[config.mk]
export PLATFORM = ihp-sg13g2
export DESIGN_NAME = pc_sequencer_flat
export DESIGN_NICKNAME = d
export VERILOG_FILES = /design/src/rtl/pc_sequencer_pkg.sv /design/src/rtl/pc_sequencer_if.sv /design/src/rtl/pc_sequencer_ret_stack.sv /design/src/rtl/pc_sequencer.sv /design/src/flat_wrapper.sv
export SDC_FILE = /design/constraint.sdc
export NUM_CORES = 1
export LEC_CHECK = 0
export ABC_AREA = 1
export BUFFER_PORTS_ARGS = -buffer_cell sg13g2_buf_2
export CAP_MARGIN = 20
export CORE_MARGIN = 35
export CORE_UTILIZATION = 62
export CTS_CLUSTER_DIAMETER = 150
export DETAILED_ROUTE_END_ITERATION = 16
export GPL_TIMING_DRIVEN = 0
export PLACE_DENSITY = 0.87
export SLEW_MARGIN = 15
export SYNTH_ARGS = -nofsm -noshare
export SYNTH_HDL_FRONTEND = slang
export SYNTH_SLANG_ARGS = --single-unit
[constraint.sdc]
create_clock -name clk -period 3 [get_ports clk]
set_input_delay 0 -clock clk [delete_from_list [all_inputs] [get_ports clk]]
set_output_delay 0 -clock clk [all_outputs]
set_load 0.005 [all_outputs]
[src/rtl/pc_sequencer_pkg.sv]
// Shared definitions for the program-counter sequencer: vector defaults and
// the command set, whose enum order is the arbitration priority.
package pc_sequencer_pkg;

  localparam int unsigned DEF_RST_VECTOR = 0;
  localparam int unsigned DEF_INT_BASE   = 'h01;
  localparam int unsigned DEF_VEC_STRIDE = 2;

  // Earlier entries win when several commands arrive in one cycle.
  typedef enum logic [3:0] {
    CMD_NONE,
    CMD_INIT,
    CMD_INT,
    CMD_DBG,
    CMD_JUMP,
    CMD_CALL,
    CMD_RET,
    CMD_RETI,
    CMD_STEP
  } cmd_e;

  function automatic cmd_e cmd_decode(input logic init, input logic int_go,
                                      input logic dbg_wr, input logic jump,
                                      input logic call, input logic ret,
                                      input logic reti, input logic step);
    if (init)        return CMD_INIT;
    else if (int_go) return CMD_INT;
    else if (dbg_wr) return CMD_DBG;
    else if (jump)   return CMD_JUMP;
    else if (call)   return CMD_CALL;
    else if (ret)    return CMD_RET;
    else if (reti)   return CMD_RETI;
    else if (step)   return CMD_STEP;
    else             return CMD_NONE;
  endfunction

endpackage

[src/rtl/pc_sequencer_if.sv]
// Command/status bundle between a sequencer controller (master) and the
// pc_sequencer core (slave).
interface pc_sequencer_if #(
  parameter int ADDR_W = 8,
  parameter int N_IRQ  = 4,
  parameter int LVL_W  = 4
);
  logic              init, step, jump, call, ret, reti;
  logic [ADDR_W-1:0] target;
  logic [N_IRQ-1:0]  irq, irq_mask;
  logic              ie_set, ie_clr;
  logic              int_req, int_ack;
  logic [2:0]        int_id;
  logic              dbg_halt, dbg_pc_wr;
  logic [ADDR_W-1:0] dbg_data;
  logic [ADDR_W-1:0] pc, ret_addr;
  logic              flag_ie, in_isr;
  logic [LVL_W-1:0]  stk_level;
  logic              stk_full, stk_empty, stk_ovf, stk_unf, err_clr;

  modport master (
    output init, step, jump, call, ret, reti, target, irq, irq_mask,
           ie_set, ie_clr, int_ack, dbg_halt, dbg_pc_wr, dbg_data, err_clr,
    input  int_req, int_id, pc, ret_addr, flag_ie, in_isr, stk_level,
           stk_full, stk_empty, stk_ovf, stk_unf
  );

  modport slave (
    input  init, step, jump, call, ret, reti, target, irq, irq_mask,
           ie_set, ie_clr, int_ack, dbg_halt, dbg_pc_wr, dbg_data, err_clr,
    output int_req, int_id, pc, ret_addr, flag_ie, in_isr, stk_level,
           stk_full, stk_empty, stk_ovf, stk_unf
  );
endinterface

[src/rtl/pc_sequencer_ret_stack.sv]
// LIFO return stack. Push when full and pop when empty are dropped here;
// the caller flags them as overflow/underflow.
module ret_stack #(
  parameter int WIDTH = 9,
  parameter int DEPTH = 8,
  parameter int LVL_W = $clog2(DEPTH) + 1
) (
  input  logic             clk,
  input  logic             rst_n,
  input  logic             clr,
  input  logic             push,
  input  logic             pop,
  input  logic [WIDTH-1:0] din,
  output logic             full,
  output logic             empty,
  output logic [LVL_W-1:0] level,
  output logic [WIDTH-1:0] top
);
  localparam int PW = $clog2(DEPTH);

  logic [WIDTH-1:0] mem [DEPTH];
  logic [LVL_W-1:0] lvl_q;
  logic [PW-1:0]    wr_idx, top_idx;

  assign full    = (lvl_q == LVL_W'(DEPTH));
  assign empty   = (lvl_q == '0);
  assign level   = lvl_q;
  assign wr_idx  = lvl_q[PW-1:0];
  // Wraps to DEPTH-1 when full because the level MSB is dropped.
  assign top_idx = lvl_q[PW-1:0] - 1'b1;
  assign top     = mem[top_idx];

  // Storage is unreset; gating on rst_n keeps a reset edge from writing.
  always_ff @(posedge clk) begin
    if (rst_n && push && !full && !clr)
      mem[wr_idx] <= din;
  end

  always_ff @(posedge clk or negedge rst_n) begin
    if (!rst_n)                  lvl_q <= '0;
    else if (clr)                lvl_q <= '0;
    else if (push && !full)      lvl_q <= lvl_q + 1'b1;
    else if (pop && !empty)      lvl_q <= lvl_q - 1'b1;
  end

endmodule

[src/rtl/pc_sequencer.sv]
// Program counter with return stack, interrupt entry/exit and debug PC
// write. One command per cycle, arbitrated by fixed priority.
module pc_sequencer
  import pc_sequencer_pkg::*;
#(
  parameter int          ADDR_W     = 8,
  parameter int          STK_DEPTH  = 8,
  parameter int          N_IRQ      = 4,
  parameter int unsigned RST_VECTOR = DEF_RST_VECTOR,
  parameter int unsigned INT_BASE   = DEF_INT_BASE,
  parameter int unsigned VEC_STRIDE = DEF_VEC_STRIDE
) (
  input logic          clk,
  input logic          rst_n,
  pc_sequencer_if.slave bus
);
  localparam int LVL_W = $clog2(STK_DEPTH) + 1;
  localparam logic [ADDR_W-1:0] RST_PC = ADDR_W'(RST_VECTOR);

  function automatic logic [2:0] lowest_idx(input logic [N_IRQ-1:0] v);
    logic [2:0] id;
    id = '0;
    for (int i = N_IRQ - 1; i >= 0; i--)
      if (v[i]) id = 3'(i);
    return id;
  endfunction

  logic [ADDR_W-1:0] pc_q, pc_d;
  logic              ie_q, ie_d, isr_q, isr_d;
  logic [2:0]        id_q, id_d, sel_id;
  logic              ovf_q, ovf_d, unf_q, unf_d;
  logic [N_IRQ-1:0]  pending;
  logic              int_req;
  logic [ADDR_W-1:0] vector;
  cmd_e              cmd;

  logic              stk_push, stk_pop, stk_clr, stk_full, stk_empty;
  logic [ADDR_W:0]   stk_top;
  logic [LVL_W-1:0]  stk_level;

  assign pending = bus.irq & bus.irq_mask;
  assign int_req = ie_q & ~bus.dbg_halt & ~isr_q & (|pending);
  assign sel_id  = lowest_idx(pending);
  assign vector  = ADDR_W'(INT_BASE + VEC_STRIDE * 32'(sel_id));

  assign cmd = cmd_decode(bus.init, bus.int_ack & int_req,
                          bus.dbg_halt & bus.dbg_pc_wr, bus.jump, bus.call,
                          bus.ret, bus.reti, bus.step);

  always_comb begin
    pc_d     = pc_q;
    isr_d    = isr_q;
    id_d     = id_q;
    stk_push = 1'b0;
    stk_pop  = 1'b0;
    stk_clr  = 1'b0;
    ie_d     = ie_q;
    if (bus.ie_clr)      ie_d = 1'b0;
    else if (bus.ie_set) ie_d = 1'b1;

    unique case (cmd)
      CMD_INIT: begin
        pc_d    = RST_PC;
        ie_d    = 1'b0;
        isr_d   = 1'b0;
        id_d    = '0;
        stk_clr = 1'b1;
      end
      CMD_INT: begin
        stk_push = 1'b1;
        pc_d     = vector;
        id_d     = sel_id;
        ie_d     = 1'b0;
        isr_d    = 1'b1;
      end
      CMD_DBG:  pc_d = bus.dbg_data;
      CMD_JUMP: pc_d = bus.target;
      CMD_CALL: begin
        stk_push = 1'b1;
        pc_d     = bus.target;
      end
      CMD_RET: begin
        stk_pop = 1'b1;
        if (!stk_empty) pc_d = stk_top[ADDR_W-1:0];
      end
      CMD_RETI: begin
        stk_pop = 1'b1;
        if (!stk_empty) begin
          pc_d  = stk_top[ADDR_W-1:0];
          ie_d  = stk_top[ADDR_W];
          isr_d = 1'b0;
        end
      end
      CMD_STEP: pc_d = pc_q + 1'b1;
      default: ;
    endcase

    // A new error event outranks a same-cycle clear.
    ovf_d = ovf_q;
    unf_d = unf_q;
    if (bus.err_clr) begin
      ovf_d = 1'b0;
      unf_d = 1'b0;
    end
    if (stk_push && stk_full) ovf_d = 1'b1;
    if (stk_pop && stk_empty) unf_d = 1'b1;
  end

  always_ff @(posedge clk or negedge rst_n) begin
    if (!rst_n) begin
      pc_q  <= RST_PC;
      ie_q  <= 1'b0;
      isr_q <= 1'b0;
      id_q  <= '0;
      ovf_q <= 1'b0;
      unf_q <= 1'b0;
    end else begin
      pc_q  <= pc_d;
      ie_q  <= ie_d;
      isr_q <= isr_d;
      id_q  <= id_d;
      ovf_q <= ovf_d;
      unf_q <= unf_d;
    end
  end

  ret_stack #(
    .WIDTH (ADDR_W + 1),
    .DEPTH (STK_DEPTH),
    .LVL_W (LVL_W)
  ) u_stack (
    .clk   (clk),
    .rst_n (rst_n),
    .clr   (stk_clr),
    .push  (stk_push),
    .pop   (stk_pop),
    .din   ({ie_q, pc_q}),
    .full  (stk_full),
    .empty (stk_empty),
    .level (stk_level),
    .top   (stk_top)
  );

  assign bus.pc        = pc_q;
  assign bus.ret_addr  = stk_top[ADDR_W-1:0];
  assign bus.flag_ie   = ie_q;
  assign bus.in_isr    = isr_q;
  assign bus.int_req   = int_req;
  assign bus.int_id    = id_q;
  assign bus.stk_level = stk_level;
  assign bus.stk_full  = stk_full;
  assign bus.stk_empty = stk_empty;
  assign bus.stk_ovf   = ovf_q;
  assign bus.stk_unf   = unf_q;

endmodule

[src/flat_wrapper.sv]
// flat-port wrapper written by rule: the top's interface ports become plain ports
module pc_sequencer_flat import pc_sequencer_pkg::*;
#(
  parameter int          ADDR_W     = 8,
  parameter int          STK_DEPTH  = 8,
  parameter int          N_IRQ      = 4,
  parameter int unsigned RST_VECTOR = DEF_RST_VECTOR,
  parameter int unsigned INT_BASE   = DEF_INT_BASE,
  parameter int unsigned VEC_STRIDE = DEF_VEC_STRIDE
)
  (clk, rst_n, bus_init, bus_step, bus_jump, bus_call, bus_ret, bus_reti, bus_target, bus_irq, bus_irq_mask, bus_ie_set, bus_ie_clr, bus_int_ack, bus_dbg_halt, bus_dbg_pc_wr, bus_dbg_data, bus_err_clr, bus_int_req, bus_int_id, bus_pc, bus_ret_addr, bus_flag_ie, bus_in_isr, bus_stk_level, bus_stk_full, bus_stk_empty, bus_stk_ovf, bus_stk_unf);
  pc_sequencer_if #(.ADDR_W(ADDR_W), .N_IRQ(N_IRQ), .LVL_W(4)) bus_i ();
  input logic clk;
  input logic rst_n;
  input wire logic [$bits(bus_i.init)-1:0] bus_init;
  input wire logic [$bits(bus_i.step)-1:0] bus_step;
  input wire logic [$bits(bus_i.jump)-1:0] bus_jump;
  input wire logic [$bits(bus_i.call)-1:0] bus_call;
  input wire logic [$bits(bus_i.ret)-1:0] bus_ret;
  input wire logic [$bits(bus_i.reti)-1:0] bus_reti;
  input wire logic [$bits(bus_i.target)-1:0] bus_target;
  input wire logic [$bits(bus_i.irq)-1:0] bus_irq;
  input wire logic [$bits(bus_i.irq_mask)-1:0] bus_irq_mask;
  input wire logic [$bits(bus_i.ie_set)-1:0] bus_ie_set;
  input wire logic [$bits(bus_i.ie_clr)-1:0] bus_ie_clr;
  input wire logic [$bits(bus_i.int_ack)-1:0] bus_int_ack;
  input wire logic [$bits(bus_i.dbg_halt)-1:0] bus_dbg_halt;
  input wire logic [$bits(bus_i.dbg_pc_wr)-1:0] bus_dbg_pc_wr;
  input wire logic [$bits(bus_i.dbg_data)-1:0] bus_dbg_data;
  input wire logic [$bits(bus_i.err_clr)-1:0] bus_err_clr;
  output wire logic [$bits(bus_i.int_req)-1:0] bus_int_req;
  output wire logic [$bits(bus_i.int_id)-1:0] bus_int_id;
  output wire logic [$bits(bus_i.pc)-1:0] bus_pc;
  output wire logic [$bits(bus_i.ret_addr)-1:0] bus_ret_addr;
  output wire logic [$bits(bus_i.flag_ie)-1:0] bus_flag_ie;
  output wire logic [$bits(bus_i.in_isr)-1:0] bus_in_isr;
  output wire logic [$bits(bus_i.stk_level)-1:0] bus_stk_level;
  output wire logic [$bits(bus_i.stk_full)-1:0] bus_stk_full;
  output wire logic [$bits(bus_i.stk_empty)-1:0] bus_stk_empty;
  output wire logic [$bits(bus_i.stk_ovf)-1:0] bus_stk_ovf;
  output wire logic [$bits(bus_i.stk_unf)-1:0] bus_stk_unf;
  assign bus_i.init = bus_init;
  assign bus_i.step = bus_step;
  assign bus_i.jump = bus_jump;
  assign bus_i.call = bus_call;
  assign bus_i.ret = bus_ret;
  assign bus_i.reti = bus_reti;
  assign bus_i.target = bus_target;
  assign bus_i.irq = bus_irq;
  assign bus_i.irq_mask = bus_irq_mask;
  assign bus_i.ie_set = bus_ie_set;
  assign bus_i.ie_clr = bus_ie_clr;
  assign bus_i.int_ack = bus_int_ack;
  assign bus_i.dbg_halt = bus_dbg_halt;
  assign bus_i.dbg_pc_wr = bus_dbg_pc_wr;
  assign bus_i.dbg_data = bus_dbg_data;
  assign bus_i.err_clr = bus_err_clr;
  assign bus_int_req = bus_i.int_req;
  assign bus_int_id = bus_i.int_id;
  assign bus_pc = bus_i.pc;
  assign bus_ret_addr = bus_i.ret_addr;
  assign bus_flag_ie = bus_i.flag_ie;
  assign bus_in_isr = bus_i.in_isr;
  assign bus_stk_level = bus_i.stk_level;
  assign bus_stk_full = bus_i.stk_full;
  assign bus_stk_empty = bus_i.stk_empty;
  assign bus_stk_ovf = bus_i.stk_ovf;
  assign bus_stk_unf = bus_i.stk_unf;
  pc_sequencer #(.ADDR_W(ADDR_W), .STK_DEPTH(STK_DEPTH), .N_IRQ(N_IRQ), .RST_VECTOR(RST_VECTOR), .INT_BASE(INT_BASE), .VEC_STRIDE(VEC_STRIDE)) u_core (.clk(clk), .rst_n(rst_n), .bus(bus_i));
endmodule
Yosys cells after proc, flatten, opt, wreduce, memory -nomap -nowiden:

Memory sizes are Yosys's and may differ from the RTL's.
Index checks and enable logic that the tools add are counted.

* register bits: 19
* bits in writable memories: 72
* bits of input ports: 38
* memories kept: 1

* add/subtract/negate cells: 5
* equal/unequal tests: 11
* mux-type cells: 32
* bitwise gates (word level): 8
* reductions and logical operators: 24

Memory list
* u_core.u_stack.mem: depth 8, width 9, read ports 1, clocked after memory_dff 0, wr ports 1, RTL line pc_sequencer_ret_stack.sv:21 `logic [WIDTH-1:0] mem [DEPTH];`

Operators by type and width (count)
* $pmux W8 S6: 1
* $mux W4: 11
* $eq A4 B3 Y1 const B: 4
* $mux W1: 12
* $mux W3: 3
* $add A8 B1 Y8 const B: 1
* $eq A4 B2 Y1 const B: 2
* $eq A4 B4 Y1 const B: 2
* $mux W8: 1
* $reduce_or A2 Y1: 4
* $logic_and A1 B1 Y1: 7
* $pmux W3 S2: 1
* $reduce_bool A2 Y1: 3
* $reduce_bool A3 Y1: 2
* $reduce_bool A6 Y1: 1
* $add A1 B4 Y5 const A: 1
* $and A1 B1 Y1: 5
* $add A4 B1 Y4 const B: 1
* $and A4 B4 Y4: 1
* $eq A4 B1 Y1 const B: 1
* $logic_not A4 Y1: 1
* $ne A2 B2 Y1 const B: 2
* $reduce_and A2 Y1: 2
* $reduce_or A4 Y1: 1
* other kinds (7): 10

Depth between registers and ports, before layout:

Gate-level depths: netlist (run 1).

* depth after elaboration: 16
* mapped depth: 16
* mapped depth without buffers: 15

Cells and area by module:

From an unflattened synthesis (run 1), not the netlist that was laid out.

* cell total of the unflattened synthesis: 598
* area total of the unflattened synthesis: 8644.7 um^2

Modules (own cells, without submodules)
* ret_stack: instances 1, cells an instance 404, area each 6489.3 um^2, sequential area each 3723.1 um^2
* pc_sequencer: instances 1, cells an instance 194, area each 2155.5 um^2, sequential area each 685.8 um^2

Worst setup path after synthesis (run 1):

Ideal clock, no wire load.

* path kind: reg-to-reg
* from: register u_core.isr_q, in the netlist u_core.bus.in_isr
* to: memory u_core.u_stack.mem[6][8]
* setup time: 120 ps
* arrival: 1386 ps
* path slack: 1494 ps
* cell stages (with the launch flop): 15
* cells stage by stage: dfrbpq_1 > inv_4 > nand3b_1 > nor3_2 > nor2b_2 > o21ai_1 > nand3_1 > buf_4 > a21oi_2 > nand3_1 > nor3_1 > buf_4 > buf_16 > nor2_2 > a21oi_2

* cells in the longest elaborated chain, start to end: 14
* elaborated cells on any way between the ends: 18
* classes of those cells: eq/ne (3); mux (6); bitwise (4); reduce/logical (5)

RTL lines
* from (decl): RTL line pc_sequencer.sv:29 `logic ie_q, ie_d, isr_q, isr_d;`
* from (signal assigned): RTL line pc_sequencer.sv:120 `isr_q <= isr_d;`
* $not A1 Y1 *: RTL line pc_sequencer.sv:42 `assign int_req = ie_q & ~bus.dbg_halt & ~isr_q & (|pending);`
* $and A1 B1 Y1 * (2 in a row): RTL line pc_sequencer.sv:42
* $and A1 B1 Y1 *: RTL line pc_sequencer.sv:46 `assign cmd = cmd_decode(bus.init, bus.int_ack & int_req,`
* $mux W4 *: RTL line pc_sequencer_pkg.sv:27 `else if (int_go) return CMD_INT;`
* $mux W4 *: RTL line pc_sequencer_pkg.sv:26 `if (init) return CMD_INIT;`
* $eq A4 B2 Y1 / $eq A4 B3 Y1 (equally long branches): RTL line pc_sequencer.sv:61 `unique case (cmd)`
* $reduce_or A2 Y1 (no source line)
* $mux W1: RTL line pc_sequencer.sv:61
* $logic_and A1 B1 Y1 (2 in a row): RTL line pc_sequencer_ret_stack.sv:35 `if (rst_n && push && !full && !clr)`
* $logic_and A1 B1 Y1 *: RTL line pc_sequencer_ret_stack.sv:35
* $mux W1 *: RTL line pc_sequencer_ret_stack.sv:35
* $mux W1 (not written as such) *: RTL line pc_sequencer_ret_stack.sv:36 `mem[wr_idx] <= din;`
* to (decl): RTL line pc_sequencer_ret_stack.sv:21

Every way passes the cells marked *; elsewhere a longest branch is shown, timed or not.

Final worst setup path (run 1):

* from: input bus_irq_mask[1]
* to: register u_core.pc_q[5], in the netlist u_core.bus.pc[5]

* cells in the longest elaborated chain, start to end: 10
* elaborated cells on any way between the ends: 20
* classes of those cells: eq/ne (9); mux (3); bitwise (3); reduce/logical (5)

RTL lines
* from (decl): RTL line flat_wrapper.sv:23 `input wire logic [$bits(bus_i.irq_mask)-1:0] bus_irq_mask;`
* $and A4 B4 Y4 *: RTL line pc_sequencer.sv:41 `assign pending = bus.irq & bus.irq_mask;`
* $reduce_or A4 Y1 *: RTL line pc_sequencer.sv:42
* $and A1 B1 Y1 *: RTL line pc_sequencer.sv:42
* $and A1 B1 Y1 *: RTL line pc_sequencer.sv:46
* $mux W4 *: RTL line pc_sequencer_pkg.sv:27
* $mux W4 *: RTL line pc_sequencer_pkg.sv:26
* $eq A4 B3 Y1: RTL line pc_sequencer.sv:61
* $reduce_or A2 Y1 (no source line)
* $reduce_bool A6 Y1 (no source line) / $ne A2 B2 Y1 (equally long branches)
* $reduce_and A2 Y1 (no source line)
* to (signal assigned): RTL line pc_sequencer.sv:118 `pc_q <= pc_d;`
* to (decl): RTL line pc_sequencer.sv:28 `logic [ADDR_W-1:0] pc_q, pc_d;`

Marked as above.
A chain may end at the register's enable or synchronous reset.

==> impl_metrics.toml, run 1 <==
[run_status]
status = "finished, violations left"
violations = "fanout limit"

[job]
drv_cap = 0

[clock_tree]
clockBufferDepth = 2
cts_tree = "built"
clock-sinks = 90
cts_resized = 0
insertion_delay_ns = 0.35
cts_buffers = 17
root_buffer = "buf_4"
clk_pin_slew_worst_paths_ns = 0.04
htreeDepth = 4

[grt]
grt_max_degree = 17
grt_pass1_wl_mm = 32.63
gr-usage-all-layers_pct = 7.997
grt-ovfl-total = 0
grt_pass1_vias = 4628
antenna_found_initial = 0

[finish]
stdcell_area_mm2 = 0.01078
layout.nets = 817
mostFrequentLayoutCell = "o21ai_1"
drive_gt1_share_pct = 15.07
n_antenna_cell = 0
syn_to_final_growth_pct = 25.97
layout_common_cells = "97 x o21ai_1, 95 x nand2_1, 90 x dfrbpq_1, 72 x tiehi, 71 x buf_2"
instances_no_fill = 783
post-route-util_pct = 81.17

[power_and_ir_drop]
power.leakage_nw = 238.3
intPower_mw = 3.150
p_switching_mw = 1.299
power.total_mw = 4.450
ir_worst_vdd_uv = 4695
pwr-share-seq_pct = 53.6
p_sw_share_pct = 29.20
clkPwrFrac_pct = 16.0
pwr-share-comb_pct = 30.4
power.density_mw_per_mm2 = 412.7

[sta]
relSlewSlack_pct = 82.84
maxSlewViolCount = 0
finClkSkew_ns = 0.01484
worst_hold_slack_ns = 0.05427
layout_setup_ws_ns = 0.2081
worstMarginPinSlew_ns = 0.4303
hold_violations = 0
rsz0062_at_grt = "false"
setup_viol = 0
fin_crit_sh_pct = 93.06
fin_setup_tns_ns = 0
drv_fanout = 1
fin_crit_ns = 2.792
fmax_mhz = 358.2

[worst_setup_path]
path_class = "in -> reg"
cp.required_ns = 3.23
cp-start-kind = "input port"
crit_path_frequent_cell = "nand2_1"
crit_path_max_fanout = 8
end_kind = "flip-flop"
cp.arrival_ns = 3.03
critical-path-top-delay-family = "buffers and inverters"
cpPeakStageDelay_ns = 0.40
path_buf_inv = 8
slowest_stage = "dlygate4sd3_1"
path_cells = "dlygate4sd3_1 > buf_2 > nand2_1 > dlygate4sd3_1 > nand2_2 > nor2_2 > nor3_2 > nor3_1 > nand2_1 > inv_1 > buf_1 > nand2_1 > nand2_1 > buf_2 > buf_1 > nor2_1 > a22oi_1 > dlygate4sd3_1"

[logic_synthesis]
synthDistinctLibCells = 33
syn-cell-area_mm2 = 0.008559
syn_inst = 560
ys_ff_latch = 90
syn_area_per_cell_um2 = 15.28
yosys_warnings = 1
ys_seq_area_share_pct = 51.52

[drt]
viasPerCell = 6.149
drc = 0
ant_nets = 0
first_pass_iters = 4
wl_per_cell_um = 27.35
wl_mm = 21.42
dr.first_iter.drc_count = 299
vias = 4815

[floorplan]
design.die.area_mm2 = 0.03515
die_h_um = 187.5
ios = 68
core_mm2 = 0.01328
die_w_um = 187.5
start_util_pct = 64.44
n_tap_cell = 0
rows = 30

[hold_path]
hold_path_class = "in -> reg"

[placed_design]
dp_cells = 735
placed_cell_area_mm2 = 0.009948
hpwl_mm = 16.10
port_buffers = 66
dpl_worst_slack_ns = 0.7918
gp_congestion = 0.5281
-- Yosys cell counts, drive strengths merged --
master / count / area share (%)
tielo: 1 / 0.085
nand3b: 3 / 0.45
a22oi: 26 / 3.3
nor2b: 8 / 0.89
a221oi: 7 / 1.2
nor2: 62 / 5.5
nand3: 7 / 0.74
dfrbpq: 90 / 52
buf: 33 / 5.5
nor3: 12 / 1.4
nand2b: 6 / 0.64
a21o: 2 / 0.30
inv: 52 / 3.4
or2: 1 / 0.11
and2: 1 / 0.11
tiehi: 1 / 0.085
nand4: 1 / 0.13
nand2: 97 / 8.3
xnor2: 5 / 0.85
o21ai: 97 / 10
nor4: 1 / 0.13
a21oi: 47 / 5.2
-- routing by layer --
| layer | share of wire, % | vias to the layer above | track usage, % | wire, µm |
|---|---|---|---|---|
| Metal1 | - | 2311 | - | - |
| Metal2 | 52 | 2216 | 20.84 | 11040 |
| Metal3 | 41 | 279 | 11.78 | 8710 |
| Metal4 | 7.6 | 9 | 0.3645 | 1619 |
| Metal5 | 0.20 | - | 0 | 43 |
-- cell families after synthesis --
logic type                after synthesis  share of synthesized area [%]
and+or+nand+nor                       199                          18.32
buffers and inverters                  85                          8.905
DFF                                    90                          51.52
AOI/OAI and AO/OA                     179                          20.24
xor gates and xnor gates                5                         0.8481
other                                   2                         0.1696
-- registers in the layout, summed over array words and instances (netlist names) --
register              flops
u_core.bus.flag_ie        1
u_core.u_stack.mem       72
u_core.bus.pc             8
u_core.bus.stk_ovf        1
u_core.bus.stk_unf        1
u_core.u_stack.level      4
u_core.bus.int_id         2
u_core.bus.in_isr         1
-- power by group through the flow --
stage | clock, mW | combinational [mW] | sequential, mW
2_1_floorplan | 0 | 0.763 | 2.35
3_3_place_gp | 0 | 1.19 | 2.38
6_report | 0.713 | 1.35 | 2.38
4_1_cts | 0.717 | 1.33 | 2.38
3_5_place_dp | 0 | 1.28 | 2.40
5_1_grt | 0.760 | 1.50 | 2.41
-- repair_timing --
item,CTS,global route
setup buffers,0,0
endpoints found under the hold margin,16,0
hold buffers,25,0
-- path summary, 6_finish.rpt --
check | cells past startpoint | slack [ns] | startpoint | endpoint
min in group asynchronous | 2 | 0.08 | rst_n | u_core.bus.pc[6]
worst max-delay path | 18 | 0.21 | bus_irq_mask[1] | u_core.bus.pc[5]
max in group asynchronous | 4 | 2.33 | rst_n | u_core.u_stack.level[1]
worst min-delay path | 5 | 0.05 | bus_step | u_core.bus.in_isr
worst min register to register | 2 | 0.29 | u_core.u_stack.mem[1][4] | u_core.u_stack.mem[1][4]
worst max register to register | 14 | 0.52 | u_core.bus.flag_ie | u_core.bus.pc[5]
-- worst min-delay path, cell delays in order --
cell and delay [ns]:
buf_2 0.06, o21ai_1 0.10, nand3_1 0.06, buf_4 0.11
o21ai_1 0.05
-- final cells by class --
class / count / area, µm²
flip-flops and latches: 90 / 4409
multi-input cells: 383 / 3373
fillers: 513 / 2500
repair buffers: 129 / 1283
tie cells: 73 / 529.8
plain buffers: 33 / 471.7
clock buffers: 17 / 391.9
inverters: 52 / 290.3
clock inverters: 6 / 32.66
No activity file was read; power rests on OpenSTA's default activity.
==> run 2: changes to the inputs <==
CORE_UTILIZATION = 63   (was 62)
CTS_BUF_LIST = sg13g2_buf_4   (was unset)
PLACE_DENSITY = 0.88   (was 0.87)
==> run 2 against run 1 <==
  * Die area down 0.99%
  * Sequential share of layout area up 1.3 points
  * Worst setup slack better by 0.49 ns
  * Non-clock buffer count down 12
  * Power down 6.2%
  * Wire length down 6.0%
  * Via count down 4.7%
  * The run still ends with fanout limit unresolved
==> impl_metrics.toml, run 2 (synthesized netlist as in run 1, its figures left out) <==
[power_and_ir_drop]
power.density_mw_per_mm2 = 400.0
ir_worst_vdd_uv = 5553
power.leakage_nw = 235.3

[clock_tree]
clockBufferDepth = 2
insertion_delay_ns = 0.29
root_buffer = "buf_4"
clk_pin_slew_worst_paths_ns = 0.05
cts_tree = "built"
htreeDepth = 4
clock-sinks = 90
cts_setup_buffers = 0
cts_buffers = 17

[drt]
dr.first_iter.drc_count = 243
wl_mm = 20.12
vias = 4587
first_pass_iters = 4
wl_per_cell_um = 26.10
drc = 0
ant_nets = 0
viasPerCell = 5.949

[finish]
top_register = "u_core.u_stack.mem"
layout.nets = 805
largest_reg_flops = 72
multi_input_area_mm2 = 0.003373
post-route-util_pct = 79.26
layout_common_cells = "97 x o21ai_1, 95 x nand2_1, 90 x dfrbpq_1, 72 x tiehi, 71 x buf_2"
n_antenna_cell = 0
drive_gt1_share_pct = 15.30
mostFrequentLayoutCell = "o21ai_1"
fill_cells = 563
seq_area_mm2 = 0.004409
syn_to_final_growth_pct = 21.98

[sta]
maxSlewViolCount = 0
fin_crit_sh_pct = 76.67
relSlewSlack_pct = 85.05
fin_setup_tns_ns = 0
finClkSkew_ns = 0.004895
hold_violations = 0
fmax_mhz = 434.8
fin_crit_ns = 2.300
rsz0062_at_grt = "false"
drv_fanout = 1
worstMarginPinSlew_ns = 0.3747
setup_viol = 0

[floorplan]
die_h_um = 186.6
n_tap_cell = 0
die_w_um = 186.6
rows = 30
design.die.area_mm2 = 0.03480
start_util_pct = 64.97
core_mm2 = 0.01317
ios = 68

[worst_setup_path]
cp.required_ns = 3.17
path_class = "reg -> reg"
crit_path_max_fanout = 8
cp.arrival_ns = 2.47
end_kind = "flip-flop"
cp-start-kind = "flip-flop"

[placed_design]
gp_congestion = 0.5122
port_buffers = 66
hpwl_mm = 16.12

[run_status]
status = "finished, violations left"
violations = "fanout limit"

[grt]
grt-ovfl-total = 0
grt_pass1_wl_mm = 30.05
grt_max_degree = 17
gr-usage-all-layers_pct = 7.577
grt_pass1_vias = 4438
antenna_found_initial = 0

[hold_path]
hold_path_class = "in -> reg"

[job]
drv_cap = 0
run 2: cell count changes in the layout (fill, tap and decap cells not counted):
cell | before | now
buf_4 | 10 | 26
buf_8 | 21 | 5
dlygate4sd3_1 | 25 | 13
run 2: layout make-up:
class | instances | area share [%]
Multi-Input combinational cell | 383 | 32.31
Sequential cell | 90 | 42.23
Clock buffer | 17 | 2.364
Buffer | 33 | 4.519
Timing Repair Buffer | 117 | 10.41
Tie cell | 73 | 5.075
Clock inverter | 6 | 0.3128
Inverter | 52 | 2.781
run 2: repair_timing:
action,CTS,global route
endpoints found under the hold margin,11,1
resized for setup,0,0
hold buffers,12,1
run 2: report_power, final:
group	internal [mW]	total, mW	switching [mW]
clock	0.213	0.473	0.261
sequential	2.22	2.38	0.157
combinational	0.494	1.32	0.829
total	2.93	4.18	1.25
run 2: per-stage QoR:
step	cells	area, µm²	power (mW)	setup WS (ns)	hold WS [ns]
5_1_grt	771	10440	4.397	0.4992	0.002224
6_report	771	10440	4.176	0.7000	0.01306
2_1_floorplan	631	9074	3.115	1.494	0.05872
3_3_place_gp	697	9673	3.564	1.258	0.1524
3_5_place_dp	735	9948	3.682	0.7591	0.1610
4_1_cts	770	10420	4.167	0.7343	0.0002615
run 2: layer usage:
metal	wire length [µm]	vias to the layer above	track usage, %	share of wire [%]
Metal5	77	-	0	0.38
Metal4	1306	6	0.2302	6.5
Metal3	8307	215	11.47	41
Metal2	10430	2087	19.48	52
Metal1	-	2279	-	-
run 2: final timing paths:
path | start | slack, ns | cells after the start | end
max in group asynchronous | rst_n | 2.32 | 4 | u_core.bus.stk_ovf
max | u_core.bus.flag_ie | 0.70 | 15 | u_core.u_stack.mem[6][8]
max reg2reg | u_core.bus.flag_ie | 0.70 | 15 | u_core.u_stack.mem[6][8]
min | bus_dbg_data[6] | 0.01 | 5 | u_core.bus.pc[6]
min in group asynchronous | rst_n | 0.10 | 2 | u_core.bus.pc[2]
min reg2reg | u_core.u_stack.mem[1][3] | 0.29 | 2 | u_core.u_stack.mem[1][3]
run 2: worst max-delay path, stage by stage (launching register included):
cell and delay (ns):
dfrbpq_1 0.22, nand3b_1 0.18, nor3_2 0.19, nor2b_2 0.07, o21ai_1 0.07, nand3_1 0.10
buf_4 0.11, a21oi_2 0.09, nand3_1 0.15, nor3_1 0.15, buf_4 0.13, buf_1 0.22
buf_16 0.14, buf_1 0.21, nor2_2 0.08, a21oi_2 0.06
==> run 3: changes to the inputs <==
CORE_UTILIZATION = 53   (was 63)
PLACE_DENSITY = 0.79   (was 0.88)
clock period = 1.89 ns   (was 3 ns; I/O delays follow)
==> run 3 against run 2 <==
  * Sequential share of layout area is 3.0 points lower
  * Global-route usage down 0.55 points
  * Worst setup slack got worse by 0.75 ns
  * Design area up 7.7%
  * The run ends with fanout limit, setup timing unresolved
  * Critical endpoint is now u_core.u_stack.mem[3][8]
  * Clock power increased by 62%
  * Clock-buffer cell count stayed put
  * Maximum frequency grew 19%
  * Wire length up 8.8%
  * First-iteration DRC count is 60% higher
  * Worst hold slack gained 0.0037 ns
  * Critical path depth rose by 3
  * Clock skew is essentially flat
==> impl_metrics.toml, run 3 (synthesized netlist as in run 1, its figures left out) <==
[sta]
rsz0062_at_grt = "true"
drv_fanout = 1
fin_crit_ns = 1.941
fin_crit_sh_pct = 102.7
relSlewSlack_pct = 84.55
maxSlewViolCount = 0
finClkSkew_ns = 0.005312
setup_viol = 1
worst_hold_slack_ns = 0.01678
hold_violations = 0
worstMarginPinSlew_ns = 0.3873
layout_setup_ws_ns = -0.05051
fmax_mhz = 515.3

[clock_tree]
clk_pin_slew_worst_paths_ns = 0.05
cts_tree = "built"
cts_buffers = 17
htreeDepth = 4
root_buffer = "buf_4"
clock-sinks = 90
insertion_delay_ns = 0.29
clockBufferDepth = 2

[finish]
drive_gt1_share_pct = 20.69
fill_cells = 692
multi_input_area_mm2 = 0.003466
top_register = "u_core.u_stack.mem"
stdcell_area_mm2 = 0.01125
syn_to_final_growth_pct = 31.40
n_antenna_cell = 0
largest_reg_flops = 72
layout_common_cells = "97 x o21ai_1, 88 x dfrbpq_1, 85 x nand2_1, 82 x buf_2, 72 x tiehi"
seq_area_mm2 = 0.004413
layout.nets = 841
mostFrequentLayoutCell = "o21ai_1"

[floorplan]
design.die.area_mm2 = 0.03884
die_h_um = 197.1
die_w_um = 197.1
n_tap_cell = 0
core_mm2 = 0.01533
rows = 32
start_util_pct = 55.84
ios = 68

[grt]
grt_pass1_wl_mm = 31.57
grt_max_degree = 17
antenna_found_initial = 0
grt_pass1_vias = 4564
gr-usage-all-layers_pct = 7.027
grt-ovfl-total = 0

[hold_path]
hold_path_class = "in -> reg"
worstHoldPathCells = 5

[placed_design]
hpwl_mm = 16.39
port_buffers = 66
gp_congestion = 0.5014
placed_cell_area_mm2 = 0.009948

[drt]
ant_nets = 0
viasPerCell = 5.974
dr.first_iter.drc_count = 390
drc = 0
first_pass_iters = 4
wl_per_cell_um = 27.13
wl_mm = 21.89
vias = 4821

[run_status]
status = "finished, violations left"
violations = "fanout limit, setup timing"

[worst_setup_path]
cp-start-kind = "flip-flop"
path_cells = "inv_4 > nand3b_1 > nor2_2 > buf_2 > nand2_2 > a21oi_2 > nand3_1 > buf_4 > a21oi_2 > buf_1 > nand2_2 > nor3_1 > buf_2 > buf_8 > buf_8 > buf_4 > nor2_1 > a21oi_1"
cp.arrival_ns = 2.10
crit_path_max_fanout = 8
cpPeakStageDelay_ns = 0.20
critical-path-top-delay-family = "buffers and inverters"
r2r_cells = 18
path_class = "reg -> reg"
end_kind = "flip-flop"
cp.required_ns = 2.05
path_buf_inv = 8
worst-path-stages = 18
slowest_stage = "dfrbpq_2"

[power_and_ir_drop]
power.density_mw_per_mm2 = 603.9
power.leakage_nw = 334.6
power.total_mw = 6.791
ir_worst_vdd_uv = 12370

[job]
drv_cap = 0
==> run 3: worst paths after layout <==
kind	to	from	slack, ns
max	u_core.u_stack.mem[3][8]	u_core.bus.in_isr	-0.05
min	u_core.bus.pc[5]	bus_target[5]	0.02
max reg2reg	u_core.u_stack.mem[3][8]	u_core.bus.in_isr	-0.05
min reg2reg	u_core.u_stack.mem[1][4]	u_core.u_stack.mem[1][4]	0.30
max in group asynchronous	u_core.u_stack.level[1]	rst_n	1.16
min in group asynchronous	u_core.bus.pc[7]	rst_n	0.14
==> run 3: power by group <==
part           total (mW)  switching [mW]  internal [mW]
combinational        2.24            1.39          0.854
clock               0.766           0.427          0.338
sequential           3.79           0.258           3.53
==> run 3: worst min-delay path: stages <==
cell and delay (ns):
buf_2 0.05, a22oi_1 0.05, o21ai_1 0.05, nor2_1 0.04
a22oi_1 0.06
==> run 3: cell type report <==
| class | instances | share of cell area (%) |
|---|---|---|
| tie | 73 | 4.711 |
| inverter | 52 | 2.630 |
| clock buffer | 17 | 2.194 |
| clock inverter | 6 | 0.2904 |
| sequential | 90 | 39.24 |
| multi-input combinational | 383 | 30.82 |
| buffer | 30 | 4.276 |
| timing repair buffer | 156 | 15.84 |
==> run 3: stage by stage <==
step | worst slack, ns | TNS, ns | instances | util, %
finish | -0.05051 | -0.05051 | 807 | 73.37
global route | -0.1458 | -3.359 | 807 | 73.37
CTS | 0.003122 | 0 | 793 | 69.69
detailed placement | -0.3092 | -9.976 | 735 | 64.90
global placement | 0.1455 | 0 | 697 | 63.10
floorplan | 0.3840 | 0 | 631 | -
==> run 3: timing repair <==
action | 4_1_cts | 5_1_grt
setup buffers | 23 | 18
resized for setup | 27 | 61
pin swaps | 7 | 5
hold buffers | 13 | 2
setup endpoints to repair | 62 | 79
hold endpoints to repair | 12 | 2
cloned | 0 | 0
==> run 3: metal layers <==
metal	wire, µm	track usage [%]	part of all wire (%)
Metal4	1284	0.2323	5.9
Metal3	8812	10.57	40
Metal5	0	0	0
Metal2	11800	18.09	54
